--- src/rtl/bus_cycle_controller.sv ---
// bus_cycle_controller: 68000 bus-cycle terminator generating DTACK_n/VPA_n/BERR_n
// with per-channel wait states, external DTACK, IACK handling and a bus-error watchdog.
module bus_cycle_controller #(
  parameter int NUM_CS = 4,
  parameter int WAIT_W = 4,
  parameter logic [NUM_CS*WAIT_W-1:0] WAIT_STATES = '0,
  parameter logic [NUM_CS-1:0] EXT_MASK = '0,
  parameter logic [6:0] AUTOVEC_MASK = 7'h7F,
  parameter int TO_W = 8,
  parameter int BERR_TIMEOUT = 64
) (
  input  logic              CLK,
  input  logic              RST_n,
  input  logic              AS_n,
  input  logic [2:0]        FC,
  input  logic [2:0]        ADDR_L,
  input  logic [NUM_CS-1:0] CS_n,
  input  logic [NUM_CS-1:0] DTACK_EXT_n,
  input  logic              DTACK_VEC_n,
  input  logic              CNT_CLR,
  output logic              DTACK_n,
  output logic              VPA_n,
  output logic              BERR_n,
  output logic              BUSY,
  output logic [7:0]        BERR_CNT
);
  localparam logic [2:0] S_IDLE = 3'd0, S_WAIT = 3'd1, S_ACK = 3'd2, S_VPA = 3'd3, S_BERR = 3'd4;
  localparam logic [1:0] M_NONE = 2'd0, M_INT = 2'd1, M_EXT = 2'd2, M_VEC = 2'd3;
  localparam logic [7:0] AV = {AUTOVEC_MASK, 1'b0};
  localparam logic [TO_W-1:0] TO = TO_W'(BERR_TIMEOUT);
  logic [2:0] state, nxt;
  logic [1:0] mode, mode_n;
  logic [NUM_CS-1:0] sel, sel_n, cs;
  logic [WAIT_W-1:0] wcnt, wcnt_n, wdec, wfield;
  logic [TO_W-1:0] wd, wd_n, wd_inc;
  logic multi, is_ext, ext_ok, zero, term;
  assign cs = ~CS_n;
  assign multi = |(cs & (cs - NUM_CS'(1)));
  assign is_ext = |(cs & EXT_MASK);
  assign wdec = wcnt == '0 ? '0 : wcnt - WAIT_W'(1);
  // zero means the wait count expires on this edge, so W wait states end at E0+W
  assign zero = wdec == '0;
  assign ext_ok = |(sel & EXT_MASK & ~DTACK_EXT_n);
  assign wd_inc = wd + TO_W'(1);
  assign term = mode == M_INT ? zero :
                mode == M_EXT ? zero && ext_ok :
                mode == M_VEC ? !DTACK_VEC_n : 1'b0;
  assign BUSY = state != S_IDLE;
  always_comb begin
    wfield = '0;
    for (int i = 0; i < NUM_CS; i++)
      if (cs[i]) wfield = WAIT_STATES[i*WAIT_W +: WAIT_W];
  end
  always_comb begin
    nxt = state;
    mode_n = mode;
    sel_n = sel;
    wcnt_n = wcnt;
    wd_n = wd;
    if (state == S_IDLE) begin
      if (!AS_n) begin
        wd_n = '0;
        sel_n = cs;
        wcnt_n = '0;
        if (FC == 3'b111) begin
          mode_n = M_VEC;
          nxt = AV[ADDR_L] ? S_VPA : S_WAIT;
        end else if (multi) begin
          mode_n = M_NONE;
          nxt = S_BERR;
        end else if (|cs) begin
          wcnt_n = wfield;
          mode_n = is_ext ? M_EXT : M_INT;
          nxt = (wfield == '0 && !is_ext) ? S_ACK : S_WAIT;
        end else begin
          mode_n = M_NONE;
          nxt = S_WAIT;
        end
      end
    end else if (state == S_WAIT) begin
      wcnt_n = wdec;
      wd_n = wd_inc;
      nxt = AS_n ? S_IDLE : term ? S_ACK : wd_inc == TO ? S_BERR : S_WAIT;
    end else if (AS_n) begin
      nxt = S_IDLE;
    end
  end
  always_ff @(posedge CLK or negedge RST_n) begin
    if (!RST_n) begin
      state <= S_IDLE;
      mode <= M_NONE;
      sel <= '0;
      wcnt <= '0;
      wd <= '0;
      DTACK_n <= 1'b1;
      VPA_n <= 1'b1;
      BERR_n <= 1'b1;
      BERR_CNT <= '0;
    end else begin
      state <= nxt;
      mode <= mode_n;
      sel <= sel_n;
      wcnt <= wcnt_n;
      wd <= wd_n;
      DTACK_n <= nxt != S_ACK;
      VPA_n <= nxt != S_VPA;
      BERR_n <= nxt != S_BERR;
      BERR_CNT <= CNT_CLR ? '0 :
                  (nxt == S_BERR && state != S_BERR && BERR_CNT != 8'hFF) ? BERR_CNT + 8'd1 : BERR_CNT;
    end
  end
endmodule

--- config.mk ---
export PLATFORM = asap7
export DESIGN_NAME = bus_cycle_controller
export DESIGN_NICKNAME = d
export VERILOG_FILES = /design/src/rtl/bus_cycle_controller.sv
export SDC_FILE = /design/constraint.sdc
export NUM_CORES = 1
export LEC_CHECK = 0
export ABC_AREA = 1
export ABC_CLOCK_PERIOD_IN_PS = 220
export BUFFER_PORTS_ARGS = -buffer_cell BUFx3_ASAP7_75t_R
export CORE_UTILIZATION = 50
export CORNER = BC
export DETAILED_ROUTE_END_ITERATION = 7
export HOLD_SLACK_MARGIN = 10.0
export PLACE_DENSITY = 0.75
export SLEW_MARGIN = 20
export SYNTH_ARGS = -nofsm -noshare
export SYNTH_HDL_FRONTEND = slang
export SYNTH_SLANG_ARGS = --single-unit
export TNS_END_PERCENT = 5
--- constraint.sdc ---
# times in ps, capacitances in fF
create_clock -name CLK -period 220 [get_ports CLK]
set_input_delay 33 -clock CLK [delete_from_list [all_inputs] [get_ports CLK]]
set_output_delay 33 -clock CLK [all_outputs]
set_load 3 [all_outputs]
==> impl_metrics.json, run 1 <==
{
  "outcome": "finished, final reports clean",
  "skew_ps": 3.81,
  "worstSetupPathType": "flop to flop",
  "pin_count": 31,
  "worstMarginPinSlew_ps": 69.5,
  "start_kind": "flop",
  "num_rows": 27,
  "ir_drop_v": 0.00450,
  "r2r_cells": 10,
  "ys_seq_elements": 28,
  "max_stage_delay_ps": 56,
  "netlist_instances": 226,
  "ys_seq_area_frac": 0.369,
  "initial_core_util": 0.526,
  "cp_cell_sequence": "AND3x4, AND2x4, AND2x2, AOI21x1, NAND2x2, NOR2x2, AOI21x1, BUFx6f, NAND2x1, NAND2x1",
  "grt_max_degree": 22,
  "core_area_sq_um": 54.7,
  "drcViolationCount": 0,
  "cp.required_ps": 248,
  "fillCellCount": 333,
  "cp_data_arrival_time_ps": 246,
  "slew_viol_final": 0,
  "fin_area_sq_um": 37.8,
  "layout_min_cycle_time_ps": 218,
  "min_to": "BERR_CNT[1]",
  "finalNonFillerCells": 377,
  "synth_area_leaders": "DFFASRHQNx1, NAND2x1, OAI21x1",
  "clock-root-buffer": "BUFx2",
  "hold_start": "CNT_CLR",
  "ff2ff_setup_slack_ps": 2,
  "timing.rr.start": "state[0]",
  "p_per_area_nw_per_um2": 15900,
  "nNetsFinal": 343,
  "finalCritPeriodShare": 0.991,
  "drtIter0Drc": 28,
  "routed-via-count": 2168,
  "power.leakage_nw": 21.8,
  "synth_top_area_cell": "DFFASRHQNx1",
  "place_area_sq_um": 36.1,
  "syn2layout_area_growth_pct": 31.4,
  "chipWidth_um": 9.59,
  "port_buffers": 26,
  "relSlewSlack": 0.783,
  "routabilityCongestion": 0.576,
  "synth_area_sq_um": 28.8,
  "end_kind": "flop",
  "yosysWarningCount": 1,
  "h-tree-depth": 1,
  "path_clk_slew_ps": 36,
  "regToRegEndpoint": "BERR_CNT[6]",
  "final_antenna_net_count": 0,
  "critPathBufInv": 1,
  "clock-sinks": 28,
  "setup_viol": 0,
  "die_h_um": 9.59,
  "dp_hpwl_um": 399,
  "avgSynthCellArea_sq_um": 0.127,
  "grt.total_usage": 0.0733,
  "layout-drive-gt1-share": 0.313,
  "rsz0062_at_grt": "yes",
  "hp-class": "input pin to flop",
  "cts.path.max_buffers": 2,
  "placedCellCount": 358,
  "grt.overflow.total": 0,
  "synth_cell_types": 32,
  "grt_pass1_wl_um": 858,
  "cts-buffers-inserted": 3,
  "drt-vias-per-instance": 5.75,
  "p_total_mw": 0.600,
  "diodes": 0,
  "drt_first_pass_iters": 2,
  "cpLargestDelayFamily": "simple AND/OR/NAND/NOR gates",
  "wl_um": 507,
  "maxCapViolCount": 0,
  "hold_viol": 0,
  "first_global_vias": 2000,
  "critPathMaxFanout": 7,
  "insertion_delay_ps": 39,
  "dieArea_sq_um": 91.9,
  "synth_top_area_frac": 0.369,
  "cts_tree": "done",
  "fmax_mhz": 4590,
  "cp_slowest_cell": "DFFASRHQNx1",
  "holdPathStages": 3,
  "finalSetupTns_ps": 0,
  "wl_per_cell_um": 1.34
}
-- sequential cells by signal, summed over array words and instances, names as in the netlist --
| signal | flops |
|---|---|
| BERR_CNT | 8 |
| BERR_n | 1 |
| DTACK_n | 1 |
| VPA_n | 1 |
| mode | 2 |
| state | 3 |
| wcnt | 4 |
| wd | 8 |
-- cells in the mapped netlist (all sizes together) --
cell / number
AOI22: 1
NAND3: 5
OAI22: 2
BUF: 3
OR3: 1
NOR2: 25
OR2: 1
NOR3: 2
INV: 43
AND4: 1
AND3: 11
TIEHI: 1
AO21: 9
AO22: 1
NAND2: 45
OA21: 2
DFFASRHQN: 28
OA211: 1
AOI21: 13
OR4: 1
OAI21: 19
XOR2: 1
AND2: 7
AO32: 3
-- layout by cell type, fill, tap and decap left out, types with 2 or more instances in the layout --
master / instances
BUFx3: 62
NAND2x1: 40
INVx1: 38
DFFASRHQNx1: 28
TIEHIx1: 28
NOR2x1: 20
OAI21x1: 19
AOI21x1: 13
AND3x1: 10
AO21x1: 9
BUFx2: 7
AND2x2: 6
NAND2x2: 5
NAND3x1: 5
NOR2x2: 5
INVx2: 4
AO32x1: 3
OAI22x1: 2
NOR3x1: 2
OA21x2: 2
BUFx6f: 2
-- kinds of logic (layout without fill, tap and decap cells) --
family,count (synthesis),count (layout),synth area share
compound gates,51,51,0.200
simple gates,99,99,0.344
other cells,1,28,0.00152
flops,28,28,0.369
xor+xnor,1,1,0.00558
buf+inv,46,116,0.0796
-- how the worst max path moves through the flow --
| stage | startpoint | endpoint | slack, ps | cells after the start |
|---|---|---|---|---|
| after CTS | state[0] | BERR_CNT[0] | 3 | 12 |
| after floorplan | state[1] | BERR_CNT[1] | 4 | 10 |
| after detailed placement | state[0] | BERR_CNT[0] | 8 | 12 |
| after global placement | state[0] | BERR_CNT[0] | 8 | 12 |
| after global routing | state[0] | BERR_CNT[6] | -5 | 10 |
| final | state[0] | BERR_CNT[6] | 2 | 10 |
-- routing by layer --
| metal | wire length [um] | global-route usage |
|---|---|---|
| M6 | 0 | 0 |
| M5 | 12 | 0.0210 |
| M7 | 0 | 0 |
| M2 | 192 | 0.166 |
| M4 | 43 | 0.0205 |
| M3 | 258 | 0.149 |
-- worst reg2reg max path, delay by kind of cell, from the launching register on --
family	cells	stage delay, ps
simple gates	7	112
flops	1	56
compound gates	2	23
buf+inv	1	17
-- through the flow --
step	worst slack, ps	utilization	hold WS, ps
finish	2.05	0.691	14.5
global route	-5.14	0.691	14.7
CTS	3.26	0.671	15.1
detailed placement	8.28	0.659	41.1
global placement	8.24	0.659	39.4
floorplan	3.77	-	7.21
-- final cells by class --
| class | instances | area, sq um | share of cell area |
|---|---|---|---|
| Tap cell | 54 | 1.57 | 0.0417 |
| Clock buffer | 4 | 0.394 | 0.0104 |
| Inverter | 43 | 2.00 | 0.0528 |
| Sequential cell | 28 | 10.6 | 0.281 |
| Timing Repair Buffer | 69 | 6.12 | 0.162 |
| Tie cell | 28 | 1.22 | 0.0324 |
| Multi-Input combinational cell | 151 | 15.9 | 0.420 |
-- report_power, final --
part	switching, mW	leakage, nW	total [mW]	internal [mW]
Combinational	0.169	18.5	0.311	0.142
Sequential	0.0250	2.96	0.191	0.166
Clock	0.0592	0.283	0.0986	0.0394
Total	0.253	21.8	0.600	0.347
-- what timing repair did --
item,in CTS,in global routing
hold buffers,4,0
resized for setup,0,3
setup buffers,0,11
endpoints found under the hold margin,28,0
endpoints found under the setup margin,0,9
Power figures use the tool's default switching activity.
==> run 2: changes to the inputs <==
--- a/config.mk
+++ b/config.mk
@@ -11,8 +11,10 @@
 export CORE_UTILIZATION = 50
 export CORNER = BC
 export DETAILED_ROUTE_END_ITERATION = 7
+export GPL_ROUTABILITY_DRIVEN = 0
 export HOLD_SLACK_MARGIN = 10.0
 export PLACE_DENSITY = 0.75
+export RECOVER_POWER = 50
 export SLEW_MARGIN = 20
 export SYNTH_ARGS = -nofsm -noshare
 export SYNTH_HDL_FRONTEND = slang
==> impl_metrics.json, run 2 (synthesis results as in run 1) <==
{
  "drtIter0Drc": 28,
  "h-tree-depth": 1,
  "p_per_area_nw_per_um2": 15900,
  "regToRegEndpoint": "BERR_CNT[6]",
  "m2_length_um": 192,
  "rsz0062_at_grt": "yes",
  "ff2ff_setup_slack_ps": 2,
  "num_rows": 27,
  "worstSetupPathType": "flop to flop",
  "cts.path.max_buffers": 2,
  "grt_pass1_wl_um": 858,
  "wl_m4_um": 43,
  "chipWidth_um": 9.59,
  "die_h_um": 9.59,
  "r2r_cells": 10,
  "finalSetupTns_ps": 0,
  "switchingPower_mw": 0.253,
  "layout_commonest_cell": "BUFx3",
  "fillCellCount": 334,
  "layout_min_cycle_time_ps": 218,
  "pin_count": 31,
  "core_area_sq_um": 54.7,
  "reg.largest.list": "BERR_CNT x8, wd x8, wcnt x4",
  "wl_um": 507,
  "port_buffers": 26,
  "hold_viol": 0,
  "final_cell_mix": "BUFx3, NAND2x1, INVx1",
  "first_global_vias": 2000,
  "cp.required_ps": 248,
  "syn2layout_area_growth_pct": 31.4,
  "min_to": "BERR_CNT[1]",
  "grt_max_degree": 22,
  "layout-drive-gt1-share": 0.313,
  "diodes": 0,
  "wl_per_cell_um": 1.34,
  "setup_viol": 0,
  "maxCapViolCount": 0,
  "clock_power_share": 0.164,
  "critPathMaxFanout": 7,
  "end_kind": "flop",
  "clock-sinks": 28,
  "dp_hpwl_um": 399,
  "skew_ps": 3.81,
  "p_total_mw": 0.600,
  "routed-wl-m3_um": 258,
  "routed-via-count": 2168,
  "start_kind": "flop",
  "hp-class": "input pin to flop",
  "hold_start": "CNT_CLR",
  "timing.rr.start": "state[0]",
  "switching_share": 0.422,
  "grt.overflow.total": 0,
  "finalCritPeriodShare": 0.991,
  "p_int_mw": 0.347,
  "seqPwrFrac": 0.318,
  "holdPathStages": 3,
  "clock-root-buffer": "BUFx2",
  "slew_viol_final": 0,
  "fmax_mhz": 4590,
  "path_clk_slew_ps": 36,
  "insertion_delay_ps": 39,
  "dieArea_sq_um": 91.9,
  "ir_drop_v": 0.00450,
  "cts-buffers-inserted": 3,
  "cts_tree": "done",
  "initial_core_util": 0.526,
  "final_antenna_net_count": 0,
  "outcome": "finished, final reports clean",
  "cp_data_arrival_time_ps": 246,
  "fin_area_sq_um": 37.8,
  "drt-vias-per-instance": 5.75,
  "grt.total_usage": 0.0733,
  "place_area_sq_um": 36.1,
  "drt_first_pass_iters": 2,
  "worstMarginPinSlew_ps": 69.5,
  "combinationalPowerShare": 0.517,
  "relSlewSlack": 0.783,
  "nNetsFinal": 343,
  "power.leakage_nw": 21.7,
  "drcViolationCount": 0
}
## run 2: cell types whose count changed in the layout (fill, tap and decap cells not counted)
cell,before,now
BUFx3,62,61
BUFx2,7,8
## run 2: final cells by class
class	count	area [sq um]	share of cell area
Multi-Input combinational cell	151	15.9	0.420
Tap cell	54	1.57	0.0417
Tie cell	28	1.22	0.0324
Clock buffer	4	0.394	0.0104
Sequential cell	28	10.6	0.281
Inverter	43	2.00	0.0529
Timing Repair Buffer	69	6.11	0.162
## run 2: worst max-delay path by stage
stage | from | to | slack (ps) | depth (start not counted)
2_1_floorplan | state[1] | BERR_CNT[1] | 4 | 10
3_3_place_gp | state[0] | BERR_CNT[0] | 8 | 12
3_5_place_dp | state[0] | BERR_CNT[0] | 8 | 12
4_1_cts | state[0] | BERR_CNT[0] | 3 | 12
5_1_grt | state[0] | BERR_CNT[6] | -5 | 10
6_report | state[0] | BERR_CNT[6] | 2 | 10
## run 2: what timing repair did
item / 4_1_cts / 5_1_grt
endpoints found under the hold margin: 28 / 0
setup buffers: 0 / 11
hold buffers: 4 / 0
resized for setup: 0 / 3
endpoints found under the setup margin: 0 / 9
## run 2: critical path, cell delays in order, from the launching register on
cell and delay, ps:
DFFASRHQNx1 56, AND3x4 28, AND2x4 18, AND2x2 17
AOI21x1 11, NAND2x2 16, NOR2x2 11, AOI21x1 11
BUFx6f 17, NAND2x1 8, NAND2x1 8
## run 2: metrics by stage
stage | utilization | instances | setup WS (ps) | hold slack (ps)
final | 0.691 | 377 | 2.05 | 14.5
after global routing | 0.691 | 377 | -5.14 | 14.7
after CTS | 0.671 | 366 | 3.26 | 15.1
after detailed placement | 0.659 | 358 | 8.28 | 41.1
after global placement | 0.659 | 358 | 8.24 | 39.4
after floorplan | - | 253 | 3.77 | 7.21
## run 2: routing by layer
layer,share of wire,track usage,up-vias
M7,0,0,-
M6,0,0,0
M5,0.024,0.0210,0
M4,0.085,0.0205,16
M3,0.51,0.149,105
M2,0.38,0.166,1166
M1,-,-,881
## run 2: power by group through the flow
stage / Sequential, mW / Combinational [mW] / Clock [mW]
floorplan: 0.199 / 0.189 / 0
global placement: 0.196 / 0.284 / 0
detailed placement: 0.198 / 0.286 / 0
CTS: 0.193 / 0.288 / 0.0993
global route: 0.193 / 0.325 / 0.104
finish: 0.191 / 0.311 / 0.0986
==> run 3: changes to the inputs <==
--- a/config.mk
+++ b/config.mk
@@ -8,12 +8,12 @@
 export ABC_AREA = 1
 export ABC_CLOCK_PERIOD_IN_PS = 220
 export BUFFER_PORTS_ARGS = -buffer_cell BUFx3_ASAP7_75t_R
-export CORE_UTILIZATION = 50
+export CORE_UTILIZATION = 52
 export CORNER = BC
 export DETAILED_ROUTE_END_ITERATION = 7
 export GPL_ROUTABILITY_DRIVEN = 0
 export HOLD_SLACK_MARGIN = 10.0
-export PLACE_DENSITY = 0.75
+export PLACE_DENSITY = 0.78
 export RECOVER_POWER = 50
 export SLEW_MARGIN = 20
 export SYNTH_ARGS = -nofsm -noshare
==> impl_metrics.json, run 3 (synthesis results as in run 1) <==
{
  "routed-via-count": 2129,
  "grt.overflow.total": 0,
  "setup_viol": 0,
  "grt_max_degree": 16,
  "max_stage_delay_ps": 58,
  "reg.largest.list": "BERR_CNT x8, wd x8, wcnt x4",
  "switchingPower_mw": 0.252,
  "ff2ff_setup_slack_ps": 3,
  "finalCritPeriodShare": 0.986,
  "wl_m4_um": 40,
  "ir_drop_v": 0.00438,
  "drtIter0Drc": 32,
  "nNetsFinal": 338,
  "grt.total_usage": 0.0694,
  "regToRegEndpoint": "BERR_CNT[3]",
  "finalNonFillerCells": 371,
  "power.leakage_nw": 21.1,
  "port_buffers": 26,
  "timing.rr.start": "state[1]",
  "holdPathStages": 4,
  "drcViolationCount": 0,
  "cp_cell_sequence": "AND3x4, AND2x4, INVx5, AOI21x1, NOR2x2, NAND2x2, NOR2x2, AOI21x1, BUFx3, NAND2x1, NAND2x1",
  "cp.required_ps": 248,
  "startpoint": "state[1]",
  "end_kind": "flop",
  "layout-drive-gt1-share": 0.306,
  "dieArea_sq_um": 89.1,
  "pin_count": 31,
  "wl_per_cell_um": 1.31,
  "r2r_cells": 11,
  "p_per_area_nw_per_um2": 15600,
  "p_int_mw": 0.328,
  "clock_power_share": 0.130,
  "die_h_um": 9.44,
  "clock-root-buffer": "BUFx2",
  "grt_pass1_wl_um": 811,
  "syn2layout_area_growth_pct": 29.4,
  "path_clk_slew_ps": 33,
  "hold_viol": 0,
  "cts.path.max_buffers": 2,
  "switching_share": 0.435,
  "placedCellCount": 350,
  "dp_hpwl_um": 379,
  "num_rows": 27,
  "first_global_vias": 1992,
  "hp-class": "input pin to flop",
  "maxCapViolCount": 0,
  "m2_length_um": 192,
  "start_kind": "flop",
  "layout_commonest_cell": "BUFx3",
  "diodes": 0,
  "slew_viol_final": 0,
  "clock-sinks": 28,
  "worstMarginPinSlew_ps": 58.5,
  "cts_tree": "done",
  "skew_ps": 4.03,
  "final_antenna_net_count": 0,
  "outcome": "finished, final reports clean",
  "fmax_mhz": 4610,
  "p_total_mw": 0.580,
  "initial_core_util": 0.533,
  "h-tree-depth": 1,
  "worstSetupPathType": "flop to flop",
  "layout_min_cycle_time_ps": 217,
  "routed-wl-m3_um": 235,
  "wl_um": 486,
  "drt_first_pass_iters": 2,
  "cp_data_arrival_time_ps": 245,
  "final_cell_mix": "BUFx3, NAND2x1, INVx1",
  "cts-buffers-inserted": 3,
  "insertion_delay_ps": 39,
  "chipWidth_um": 9.44,
  "drt-vias-per-instance": 5.74,
  "seqPwrFrac": 0.327,
  "combinationalPowerShare": 0.543,
  "rsz0062_at_grt": "yes",
  "cp_slowest_cell": "DFFASRHQNx1",
  "core_area_sq_um": 53.9,
  "crit_end": "BERR_CNT[3]",
  "critPathMaxFanout": 4,
  "relSlewSlack": 0.817
}
## run 3: area by class of cell
type	count	area, sq um
clock buffers	3	0.219
fillers	322	16.7
inverters	43	2.01
multi-input cells	151	16.0
flip-flops and latches	28	10.6
well taps	54	1.57
tie cells	28	1.22
repair buffers	64	5.64
## run 3: how the worst min path moves through the flow
stage	end	slack, ps	start
floorplan	BERR_n	7	RST_n
global placement	mode[0]	39	mode[0]
detailed placement	mode[0]	40	mode[0]
CTS	BERR_CNT[1]	14	RST_n
global route	state[2]	15	AS_n
finish	state[2]	16	AS_n
## run 3: power groups by stage
| stage | clock network [mW] | logic [mW] | registers (mW) |
|---|---|---|---|
| floorplan | 0 | 0.189 | 0.199 |
| global placement | 0 | 0.263 | 0.198 |
| detailed placement | 0 | 0.265 | 0.198 |
| CTS | 0.0763 | 0.277 | 0.193 |
| global route | 0.0822 | 0.329 | 0.191 |
| finish | 0.0756 | 0.315 | 0.190 |
## run 3: metal layers
layer	track usage	part of all wire
M2	0.159	0.40
M3	0.137	0.48
M4	0.0171	0.082
M5	0.0256	0.035
M6	0	0
M7	0	0
## run 3: metrics by stage
stage	setup TNS [ps]	instance area, sq um	hold slack, ps	setup slack (ps)	util
finish	0	37.2	16.0	3.00	0.690
global route	-25.7	37.2	15.0	-4.96	0.690
CTS	0	36.1	13.5	1.65	0.669
detailed placement	-2.65	35.4	39.8	-0.931	0.656
global placement	0	35.4	39.5	0.162	0.656
floorplan	0	29.9	7.21	3.77	-
## run 3: timing repair
| item | in CTS | in global routing |
|---|---|---|
| setup buffers | 3 | 12 |
| endpoints found under the setup margin | 7 | 8 |
| pin swaps | 1 | 8 |
| endpoints found under the hold margin | 28 | 0 |
| hold buffers | 3 | 0 |
| resized for setup | 0 | 5 |
## run 3: worst max-delay path: cells and delay by family (launching register included)
kind,cells,cell delay (ps)
flops,1,58
buf+inv,2,25
compound gates,2,24
simple gates,7,97
